[src/rtl/setup_hold_monitor.sv]
// Setup/hold timing monitor: synchronizes a data line and a target clock, measures
// the data-to-clock setup margin and flags setup and hold-window violations.
module setup_hold_monitor #(
   parameter int unsigned SETUP_CYC = 4,
   parameter int unsigned HOLD_CYC  = 2,
   parameter int unsigned CNT_W     = 8
) (
   input  logic             clk,
   input  logic             rst,
   input  logic             d_in,
   input  logic             tclk_in,
   input  logic             clr,
   output logic             setup_viol,
   output logic             hold_viol,
   output logic [CNT_W-1:0] setup_cnt,
   output logic [CNT_W-1:0] hold_cnt,
   output logic [CNT_W-1:0] last_margin,
   output logic             margin_valid
);

   localparam int unsigned KW = $clog2(HOLD_CYC + 2);
   localparam logic [CNT_W-1:0] MAX = '1;

   typedef enum logic {IDLE, HOLD_WIN} state_t;

   state_t           state_q;
   logic [KW-1:0]    k_q;
   logic             d_s1_q, d_s2_q, d_prev_q;
   logic             t_s1_q, t_s2_q, t_prev_q;
   logic [CNT_W-1:0] mcnt_q, mcnt_d;
   logic [CNT_W-1:0] setup_cnt_q, setup_cnt_d;
   logic [CNT_W-1:0] hold_cnt_q, hold_cnt_d;
   logic [CNT_W-1:0] last_margin_q, last_margin_d;
   logic             margin_valid_q, margin_valid_d;
   logic             setup_viol_q, hold_viol_q;

   logic             d_edge, t_rise, setup_det, hold_det;
   logic [CNT_W-1:0] margin;
   logic [KW-1:0]    k_cur;

   always_comb begin
      d_edge    = d_s2_q ^ d_prev_q;
      t_rise    = t_s2_q & ~t_prev_q;
      margin    = d_edge ? '0 : mcnt_q;
      setup_det = t_rise && (margin < CNT_W'(SETUP_CYC));
      // a data edge coincident with a target rise is a setup event only
      hold_det  = (state_q == HOLD_WIN) && !t_rise && d_edge;
      k_cur     = k_q + KW'(1);

      mcnt_d = mcnt_q;
      if (d_edge)
         mcnt_d = CNT_W'(1);
      else if (mcnt_q != MAX)
         mcnt_d = mcnt_q + CNT_W'(1);

      setup_cnt_d    = setup_cnt_q;
      hold_cnt_d     = hold_cnt_q;
      last_margin_d  = last_margin_q;
      margin_valid_d = margin_valid_q;
      if (clr) begin
         setup_cnt_d    = '0;
         hold_cnt_d     = '0;
         last_margin_d  = '0;
         margin_valid_d = 1'b0;
      end else begin
         if (setup_det && setup_cnt_q != MAX)
            setup_cnt_d = setup_cnt_q + CNT_W'(1);
         if (hold_det && hold_cnt_q != MAX)
            hold_cnt_d = hold_cnt_q + CNT_W'(1);
         if (t_rise) begin
            last_margin_d  = margin;
            margin_valid_d = 1'b1;
         end
      end
   end

   always_ff @(posedge clk or negedge rst) begin
      if (!rst) begin
         d_s1_q         <= 1'b0;
         d_s2_q         <= 1'b0;
         d_prev_q       <= 1'b0;
         t_s1_q         <= 1'b0;
         t_s2_q         <= 1'b0;
         t_prev_q       <= 1'b0;
         mcnt_q         <= MAX;
         setup_cnt_q    <= '0;
         hold_cnt_q     <= '0;
         last_margin_q  <= '0;
         margin_valid_q <= 1'b0;
      end else begin
         d_s1_q         <= d_in;
         d_s2_q         <= d_s1_q;
         d_prev_q       <= d_s2_q;
         t_s1_q         <= tclk_in;
         t_s2_q         <= t_s1_q;
         t_prev_q       <= t_s2_q;
         mcnt_q         <= mcnt_d;
         setup_cnt_q    <= setup_cnt_d;
         hold_cnt_q     <= hold_cnt_d;
         last_margin_q  <= last_margin_d;
         margin_valid_q <= margin_valid_d;
      end
   end

   // hold-window FSM with registered violation pulses; k_q is the offset of the previous cycle
   always_ff @(posedge clk or negedge rst) begin
      if (!rst) begin
         state_q      <= IDLE;
         k_q          <= '0;
         setup_viol_q <= 1'b0;
         hold_viol_q  <= 1'b0;
      end else begin
         setup_viol_q <= setup_det;
         hold_viol_q  <= hold_det;
         if (t_rise) begin
            state_q <= HOLD_WIN;
            k_q     <= '0;
         end else if (state_q == HOLD_WIN) begin
            if (d_edge || k_cur >= KW'(HOLD_CYC)) begin
               state_q <= IDLE;
               k_q     <= '0;
            end else begin
               k_q <= k_cur;
            end
         end
      end
   end

   assign setup_viol   = setup_viol_q;
   assign hold_viol    = hold_viol_q;
   assign setup_cnt    = setup_cnt_q;
   assign hold_cnt     = hold_cnt_q;
   assign last_margin  = last_margin_q;
   assign margin_valid = margin_valid_q;

endmodule

[config.mk]
export PLATFORM = ihp-sg13g2
export DESIGN_NAME = setup_hold_monitor
export DESIGN_NICKNAME = d
export VERILOG_FILES = /design/src/rtl/setup_hold_monitor.sv
export SDC_FILE = /design/constraint.sdc
export NUM_CORES = 1
export LEC_CHECK = 0
export ABC_AREA = 0
export BUFFER_PORTS_ARGS = -buffer_cell sg13g2_buf_2
export CAP_MARGIN = 20
export CORE_MARGIN = 20
export CORE_UTILIZATION = 55
export DETAILED_ROUTE_END_ITERATION = 10
export PLACE_DENSITY = 0.8
export SYNTH_ARGS = -nofsm -noshare
export SYNTH_HDL_FRONTEND = slang
export SYNTH_SLANG_ARGS = --single-unit
export TNS_END_PERCENT = 20
[constraint.sdc]
create_clock -name clk -period 2.7 [get_ports clk]
set_clock_uncertainty 0.2 [all_clocks]
set_input_delay 0.27 -clock clk [delete_from_list [all_inputs] [get_ports clk]]
set_output_delay 0.27 -clock clk [all_outputs]
set_load 0.005 [all_outputs]
==> results of run 1 <==
cell usage in the layout (no fill, tap or decap):
master / count
a22oi_1: 7
mux2_1: 7
or3_1: 2
a21oi_1: 15
or3_2: 1
or4_1: 1
xnor2_1: 1
nand3b_1: 2
buf_2: 31
a21o_1: 1
xor2_1: 2
dfrbpq_1: 43
nand2_1: 9
inv_1: 13
nor2_1: 28
o21ai_1: 8
nor4_2: 1
nand3_1: 8
and2_1: 4
and4_1: 5
buf_1: 17
nand4_1: 1
a21oi_2: 1
nor2b_1: 9
or2_1: 2
nor3_1: 13
buf_4: 9
dlygate4sd3_1: 2
nor4_1: 4
inv_2: 1
nand2b_1: 2
state kept, by name (all words and copies together), names as in the netlist, 8 cells and up:
signal       count
mcnt_q           8
hold_cnt         8
last_margin      8
setup_cnt        8
power breakdown:
part,internal [W],switching [W]
Sequential,0.000877,0.0000158
Clock,0.000128,0.000145
Combinational,0.0000303,0.0000414
Total,0.00104,0.000202
metal layers:
layer / up-vias / global-route usage, % / part of all wire (%)
Metal1: 815 / - / -
Metal3: 33 / 8.44 / 40
Metal2: 678 / 16.2 / 57
Metal5: - / 0 / 0
Metal4: 0 / 0.101 / 3.5
area by class of cell:
cell class	count	area [sq um]	area share [%]
clock buffers	9	131	3.20
flip-flops and latches	43	2110	51.7
clock inverters	5	27.2	0.668
inverters	9	50.8	1.25
multi-input cells	134	1320	32.5
repair buffers	50	437	10.7
cell families (layout without fill, tap and decap cells):
logic type	after synthesis	in the layout	share of synthesized area (%)
AND/OR/NAND/NOR	92	92	23.9
flip-flops	43	43	59.8
AO/OA/AOI/OAI	32	32	8.85
buffers and inverters	15	73	2.68
multiplexers	7	7	3.60
XOR/XNOR	3	3	1.24
how the worst min path moves through the flow:
stage	endpoint
after floorplan	d_s2_q$_DFF_PN0_
after global placement	d_s2_q$_DFF_PN0_
after detailed placement	d_s2_q$_DFF_PN0_
after CTS	d_s2_q$_DFF_PN0_
after global routing	d_s2_q$_DFF_PN0_
final	d_s2_q$_DFF_PN0_
stage by stage:
stage	hold WS, ps	setup slack [ps]
floorplan	-16.4	1490
global placement	-13.5	1320
detailed placement	-9.46	1290
CTS	3.27	1290
global route	7.98	1190
finish	2.45	1290
worst reg2reg max path, stage delays in order, from the launching register on:
cell and delay [ps]:
dfrbpq_1 210, xor2_1 310, nand3_1 230, inv_2 100, nand3b_1 100, mux2_1 140
==> reports/qor.yml, run 1 <==
cts_buffer_depth: 2
synth_nets: 197
cp.arrival_ps: 1320
yosysTopAreaCell: "dfrbpq_1"
maxCapViolCount: 0
postLayoutCellArea_sq_um: 4080
path_class: "flop to flop"
synth_area_sq_um: 3530
gr-total-overflow: 0
tap-cell-count: 0
tritoncts: "built"
rows: 20
drt-metal2-wl_microns: 3270
antennaDiodeCount: 0
area_delta_synth_final_pct: 15.6
cts-resized-gates: 0
dp.cells: 234
ys_seq_elements: 43
synth_area_leaders: "dfrbpq_1 (60%), nor2_1 (5.8%), a21oi_1 (3.9%)"
holdPathStages: 0
power_density_nw_per_um2: 304
endpoint: "hold_cnt[1]$_DFFE_PN0P_"
place_area_sq_um: 3890
fillers: 309
fanout_violations: 0
metal3_length_microns: 2300
ys_seq_area_share_pct: 59.8
dp_hpwl_microns: 4430
ctsHtreeMaxLevel: 3
ys_warn_count: 1
rsz0062_at_grt: "no"
rr_endpoint: "hold_cnt[1]$_DFFE_PN0P_"
cp_max_fo: 7
first_iter_violations: 53
end_kind: "flop"
grt.total_usage_pct: 5.94
wl_per_cell_microns: 23.1
fin_setup_tns_ps: 0
ff2ff_path_depth: 5
grt_pass1_wl_microns: 9310
drc_errors: 0
cp_cell_sequence: "xor2_1 -> nand3_1 -> inv_2 -> nand3b_1 -> mux2_1"
path_clk_slew_ps: 50
fin_crit_ps: 1410
max-vdd-ir-drop_v: 0.00333
dieArea_sq_um: 14400
grt_pass1_vias: 1502
cp.depth: 5
cp_slowest_cell: "xor2_1"
p_total_w: 0.00124
reg2reg_from: "d_s2_q$_DFF_PN0_"
grt_max_degree: 9
holdBufCountCts: 2
drive_above_1_share_pct: 17.6
gp_congestion: 0.487
start_util_pct: 58.5
portBuffers: 31
cts_setup_buffers: 0
dr_wl_metal4_microns: 200
cp-start-kind: "flop"
yosysUniqueCellTypes: 28
synth_common_cells: "dfrbpq_1 (43), nor2_1 (28), a21oi_1 (15)"
finalNonFillerCells: 250
core_sq_um: 6020
detail_route.wirelength_microns: 5770
critPathLaunch: "d_s2_q$_DFF_PN0_"
cp.required_ps: 2620
vias: 1526
dr.pass1.iters: 4
relSlewSlack_pct: 87.2
clock-sinks: 43
syn-mean-instance-area_sq_um: 18.4
drv_slew: 0
fp.dieH_microns: 120
syn-instance-count: 192
cts_inserted_buffers: 9
utilization_pct: 67.7
ant_nets: 0
fin_crit_sh_pct: 52.1
status: "complete, no violations"
synthFlopType: "dfrbpq_1"
final_hold_viol_count: 0
worst_slew_pin_slew_ps: 321
synth_top_cell_area_share_pct: 59.8
min_from: "d_s1_q$_DFF_PN0_"
die_w_microns: 120
vias_per_cell: 6.10
hold_class: "flop to flop"
antenna_found_initial: 0
layout.nets: 252
cts_root_buf: "buf_4"
setup_viol: 0
max_freq_ghz: 0.711
r2r_setup_slack_ps: 1290
num_io_pins: 32
clkLatencyLatePin_ps: 230
p_leak_nw: 138
yosysMostFrequentCell: "dfrbpq_1"
slowest_delay_ps: 310
cp_top_family: "simple AND/OR/NAND/NOR gates"
worst-path-buf-inv: 1
Power figures use the tool's default switching activity.
==> run 2: changes to the inputs <==
--- a/config.mk
+++ b/config.mk
@@ -5,7 +5,7 @@
 export SDC_FILE = /design/constraint.sdc
 export NUM_CORES = 1
 export LEC_CHECK = 0
-export ABC_AREA = 0
+export ABC_AREA = 1
 export BUFFER_PORTS_ARGS = -buffer_cell sg13g2_buf_2
 export CAP_MARGIN = 20
 export CORE_MARGIN = 20
==> constraint.sdc (replaced) <==
create_clock -name clk -period 1.32 [get_ports clk]
set_clock_uncertainty 0.2 [all_clocks]
set_input_delay 0.132 -clock clk [delete_from_list [all_inputs] [get_ports clk]]
set_output_delay 0.132 -clock clk [all_outputs]
set_load 0.005 [all_outputs]
==> run 2 against run 1 <==
Net effect: combinational power grew to 2.6 times the previous value; synthesized cell count rose by 16%; maximum frequency is 11% higher; final cell count is 24% higher; sequential cell count did not move; setup slack worse by 1200 ps; count of clock-buffer cells in the layout unchanged; area after synthesis up 1.6%; cell area rose by 8.3%; global-route usage up 0.11 points; first-iteration DRC count up 68%; highest routed layer unchanged.
==> reports/qor.yml, run 2 <==
post-place-ws_ps: 8.96
fin_setup_tns_ps: 0
tap-cell-count: 0
ys_seq_elements: 43
first_iter_violations: 89
detail_route.wirelength_microns: 6120
fanout_violations: 0
status: "complete, no violations"
relSlewSlack_pct: 91.2
clock-sinks: 43
endpoint: "setup_cnt[5]$_DFFE_PN0P_"
postLayoutCellArea_sq_um: 4410
path_clk_slew_ps: 50
synth_area_sq_um: 3580
antenna_found_initial: 0
cp.required_ps: 1240
setup_viol: 0
p_leak_nw: 125
ys_seq_area_share_pct: 58.8
core_sq_um: 6060
syn-instance-count: 222
grt.total_usage_pct: 6.05
p_sw_w: 0.000414
fillers: 290
ff_latch_area_sq_um: 2110
rr_endpoint: "setup_cnt[5]$_DFFE_PN0P_"
power_density_nw_per_um2: 578
grt_pass1_wl_microns: 9680
multi_input_area_sq_um: 1280
end_kind: "flop"
critPathLaunch: "d_s2_q$_DFF_PN0_"
dr.pass1.iters: 4
max_freq_ghz: 0.792
wl_per_cell_microns: 19.7
max-vdd-ir-drop_v: 0.00510
yosysUniqueCellTypes: 21
cp_slowest_cell: "dfrbpq_2"
yosysTopAreaCell: "dfrbpq_1"
grt_max_degree: 9
start_util_pct: 59.1
rows: 20
setup_ws_ps: 58.1
netSwitchingFraction_pct: 16.2
r2r_setup_slack_ps: 60
maxCapViolCount: 0
drc_errors: 0
worst_slew_pin_slew_ps: 222
yosysMostFrequentCell: "dfrbpq_1"
fin_crit_sh_pct: 95.6
slowest_delay_ps: 190
rsz0062_at_grt: "yes"
final_cell_mix: "dfrbpq_1 (41), buf_2 (38), inv_1 (37), nand2_1 (36), buf_1 (34)"
ant_nets: 0
antennaDiodeCount: 0
dp_hpwl_microns: 4630
cp_max_fo: 7
cp_cell_sequence: "xnor2_1 -> buf_2 -> nand2_1 -> nand2_1 -> nor2_2 -> nand2_2 -> buf_2 -> nand3_1 -> nand2_1"
power_frac_seq_pct: 71.1
path_class: "flop to flop"
fin_crit_ps: 1260
vias_per_cell: 5.49
hold_class: "flop to flop"
p_clk_share_pct: 21.5
syn-mean-instance-area_sq_um: 16.1
ctsHtreeMaxLevel: 3
vias: 1701
area_delta_synth_final_pct: 23.3
synth_common_cells: "dfrbpq_1 (43), nand2_1 (39), inv_1 (32)"
gr-total-overflow: 0
layout.nets: 312
drv_slew: 0
gp_congestion: 0.475
tritoncts: "built"
dieArea_sq_um: 14600
ys_warn_count: 1
synth_area_leaders: "dfrbpq_1 (59%), nand2_1 (7.9%), nand3_1 (6.1%)"
comb_power_share_pct: 7.4
ff2ff_path_depth: 9
synth_top_cell_area_share_pct: 58.8
synthFlopType: "dfrbpq_1"
drive_above_1_share_pct: 20.6
cts_root_buf: "buf_4"
cp-start-kind: "flop"
final_common_cell: "dfrbpq_1"
cts_inserted_buffers: 9
final_hold_viol_count: 0
p_int_w: 0.00214
reg2reg_from: "d_s2_q$_DFF_PN0_"
synth_nets: 227
cp.arrival_ps: 1180
utilization_pct: 72.8
clkLatencyLatePin_ps: 230
fp.dieH_microns: 121
portBuffers: 31
die_w_microns: 121
path_common_cell: "nand2_1"
num_io_pins: 32
place_area_sq_um: 4080
cts_buffer_depth: 2
grt_pass1_vias: 1681
==> run 2: cell count changes in the layout (fill, tap and decap cells not counted), sizes merged, moves of 6 or more <==
cell,previous run,this run
nor2b,9,3
mux2,7,0
inv,14,37
nand2,9,43
a22oi,7,0
nand3,8,24
buf,57,81
==> run 2: power by group through the flow <==
| stage | Combinational (W) | Sequential [W] | Clock (W) |
|---|---|---|---|
| 3_3_place_gp | 0.000164 | 0.00183 | 0 |
| 5_1_grt | 0.000209 | 0.00182 | 0.000608 |
| 2_1_floorplan | 0.0000825 | 0.00184 | 0 |
| 6_report | 0.000188 | 0.00181 | 0.000549 |
| 3_5_place_dp | 0.000170 | 0.00183 | 0 |
| 4_1_cts | 0.000181 | 0.00181 | 0.000560 |
==> run 2: worst min-delay path by stage <==
stage,start,end,slack [ps],cells after the start
after floorplan,d_in,d_s1_q$_DFF_PN0_,-40,0
after global placement,t_s1_q$_DFF_PN0_,t_s2_q$_DFF_PN0_,-20,0
after global routing,t_s2_q$_DFF_PN0_,t_prev_q$_DFF_PN0_,30,0
after detailed placement,t_s1_q$_DFF_PN0_,t_s2_q$_DFF_PN0_,-10,0
after CTS,t_s2_q$_DFF_PN0_,t_prev_q$_DFF_PN0_,20,0
final,t_s2_q$_DFF_PN0_,t_prev_q$_DFF_PN0_,20,0
==> run 2: layout make-up <==
type / instances / share of cell area, %
Sequential cell: 43 / 47.8
Timing Repair Buffer: 78 / 15.6
Inverter: 32 / 3.95
Clock inverter: 5 / 0.617
Clock buffer: 9 / 2.96
Multi-Input combinational cell: 143 / 29.1
==> run 2: critical path, delay by kind of cell (launching register included) <==
kind,cells,cell delay [ps]
xor gates and xnor gates,1,130
buffers and inverters,2,240
DFF,1,190
and+or+nand+nor,6,400
==> run 2: repair_timing <==
action,4_1_cts,5_1_grt
hold buffers,6,0
gates resized for setup,1,9
pin swaps,0,9
setup endpoints to repair,3,23
endpoints found under the hold margin,9,0
setup buffers,0,7
==> run 2: cells by family (layout without fill, tap and decap cells) <==
group | Yosys count | after routing | synth area share, %
simple gates | 113 | 113 | 27.0
flops | 43 | 43 | 58.8
buf+inv | 36 | 124 | 5.93
compound gates | 27 | 27 | 7.04
xor+xnor | 3 | 3 | 1.22
==> run 2: through the flow <==
step	instances	total power [W]	hold slack [ps]
global route	310	0.00263	25.4
global placement	283	0.00200	-16.0
CTS	303	0.00255	19.0
detailed placement	283	0.00200	-14.5
floorplan	222	0.00192	-35.8
finish	310	0.00255	16.1
==> run 2: metal layers <==
metal	routed length [microns]	vias to the layer above	track usage, %
Metal5	0	-	0
Metal4	100	0	0
Metal3	2630	24	9.21
Metal2	3390	747	15.8
Metal1	-	930	-
==> run 3: changes to the inputs <==
--- a/config.mk
+++ b/config.mk
@@ -5,13 +5,13 @@
 export SDC_FILE = /design/constraint.sdc
 export NUM_CORES = 1
 export LEC_CHECK = 0
-export ABC_AREA = 1
 export BUFFER_PORTS_ARGS = -buffer_cell sg13g2_buf_2
 export CAP_MARGIN = 20
 export CORE_MARGIN = 20
 export CORE_UTILIZATION = 55
 export DETAILED_ROUTE_END_ITERATION = 10
 export PLACE_DENSITY = 0.8
+export SLEW_MARGIN = 20
 export SYNTH_ARGS = -nofsm -noshare
 export SYNTH_HDL_FRONTEND = slang
 export SYNTH_SLANG_ARGS = --single-unit
==> run 3 against run 2 <==
Net effect: cell area is 3.9% lower; non-clock buffer count down 11; sequential power hardly changed; global-route usage is 0.24 points lower; clock power shrank 0.9%; count of clock-buffer cells in the layout unchanged; via count is 6.9% lower; maximum frequency barely moved.
==> reports/qor.yml, run 3 (synthesis gave the netlist of run 1 again) <==
clock-sinks: 43
grt.total_usage_pct: 5.81
core_sq_um: 6020
end_kind: "flop"
die_w_microns: 120
setup_ws_ps: 58.5
fin_crit_ps: 1260
tap-cell-count: 0
max-vdd-ir-drop_v: 0.00434
first_iter_violations: 86
portBuffers: 31
final_hold_viol_count: 0
gp_congestion: 0.483
place_area_sq_um: 3990
p_total_w: 0.00254
dp_hpwl_microns: 4460
gr-total-overflow: 0
relSlewSlack_pct: 88.2
postLayoutCellArea_sq_um: 4240
tritoncts: "built"
antenna_found_initial: 0
rows: 20
dr_wl_metal4_microns: 112
post-place-ws_ps: 10.6
status: "complete, no violations"
dieArea_sq_um: 14400
drc_errors: 0
rsz0062_at_grt: "yes"
cts_inserted_buffers: 9
path_class: "flop to flop"
drive_above_1_share_pct: 19.9
antennaDiodeCount: 0
path_clk_slew_ps: 40
cts_buffer_depth: 2
area_delta_synth_final_pct: 20.4
cp_max_fo: 7
final_common_cell: "dfrbpq_1"
grt_pass1_wl_microns: 9220
fanout_violations: 0
fp.dieH_microns: 120
layout.nets: 269
cp-start-kind: "flop"
p_leak_nw: 135
cp.required_ps: 1230
max_freq_ghz: 0.793
dp.cells: 248
ant_nets: 0
finalNonFillerCells: 267
power_density_nw_per_um2: 598
metal3_length_microns: 2500
vias_per_cell: 5.93
drv_slew: 0
setup_viol: 0
dr.pass1.iters: 4
worst_slew_pin_slew_ps: 297
ctsHtreeMaxLevel: 3
num_io_pins: 32
fillers: 278
vias: 1583
fin_setup_tns_ps: 0
cts_root_buf: "buf_4"
grt_max_degree: 9
drt-metal2-wl_microns: 3180
wl_per_cell_microns: 21.7
clkLatencyLatePin_ps: 220
start_util_pct: 58.5
hold_class: "flop to flop"
final_cell_mix: "dfrbpq_1 (40), buf_2 (35), nor2_1 (28), buf_1 (28), a21oi_1 (15)"
grt_pass1_vias: 1522
detail_route.wirelength_microns: 5790
cp.arrival_ps: 1170
maxCapViolCount: 0
fin_crit_sh_pct: 95.6
run 3: area by class of cell:
cell class	count	area (sq um)	share of cell area, %
clock buffers	9	131	3.08
clock inverters	5	27.2	0.641
repair buffers	67	586	13.8
flip-flops and latches	43	2110	49.8
inverters	9	54.4	1.28
multi-input cells	134	1330	31.4
run 3: critical path, cell delays in order (launching register included):
cell and delay (ps):
dfrbpq_1 230, and4_1 200, a21oi_2 120, nor4_1 190, mux2_1 200
run 3: routing by layer:
layer / track usage, % / vias up / share of wire (%)
Metal1: - / 853 / -
Metal5: 0 / - / 0
Metal3: 8.52 / 18 / 43
Metal2: 15.7 / 712 / 55
Metal4: 0 / 0 / 1.9
run 3: what timing repair did:
action	CTS	global route
resized for setup	0	6
hold buffers	4	0
setup buffers	0	1
setup endpoints to repair	1	18
hold endpoints to repair	4	0
pin swaps	2	4
run 3: where the power goes:
part / total (W) / internal, W / switching (W)
Sequential: 0.00182 / 0.00180 / 0.0000200
Clock: 0.000544 / 0.000262 / 0.000282
Combinational: 0.000179 / 0.0000765 / 0.000103
run 3: per-stage QoR:
step                util (%)  hold slack, ps
floorplan                  -           -35.8
global placement        66.3           -8.34
detailed placement      66.3           -9.49
CTS                     70.0            2.66
global route            70.5            8.93
finish                  70.5           0.163
run 3: path summary, 6_finish.rpt:
path                                             from                  endpoint  slack, ps  cells after the start
worst min register to register       t_s1_q$_DFF_PN0_          t_s2_q$_DFF_PN0_        0.2                      0
min in group asynchronous                         rst   hold_cnt[3]$_DFFE_PN0P_        280                      2
worst max-delay path            mcnt_q[4]$_DFFE_PN1P_  setup_cnt[1]$_DFFE_PN0P_         60                      4
worst max register to register  mcnt_q[4]$_DFFE_PN1P_  setup_cnt[1]$_DFFE_PN0P_         60                      4
worst min-delay path                 t_s1_q$_DFF_PN0_          t_s2_q$_DFF_PN0_        0.2                      0
max in group asynchronous                         rst  setup_cnt[7]$_DFFE_PN0P_        320                      4
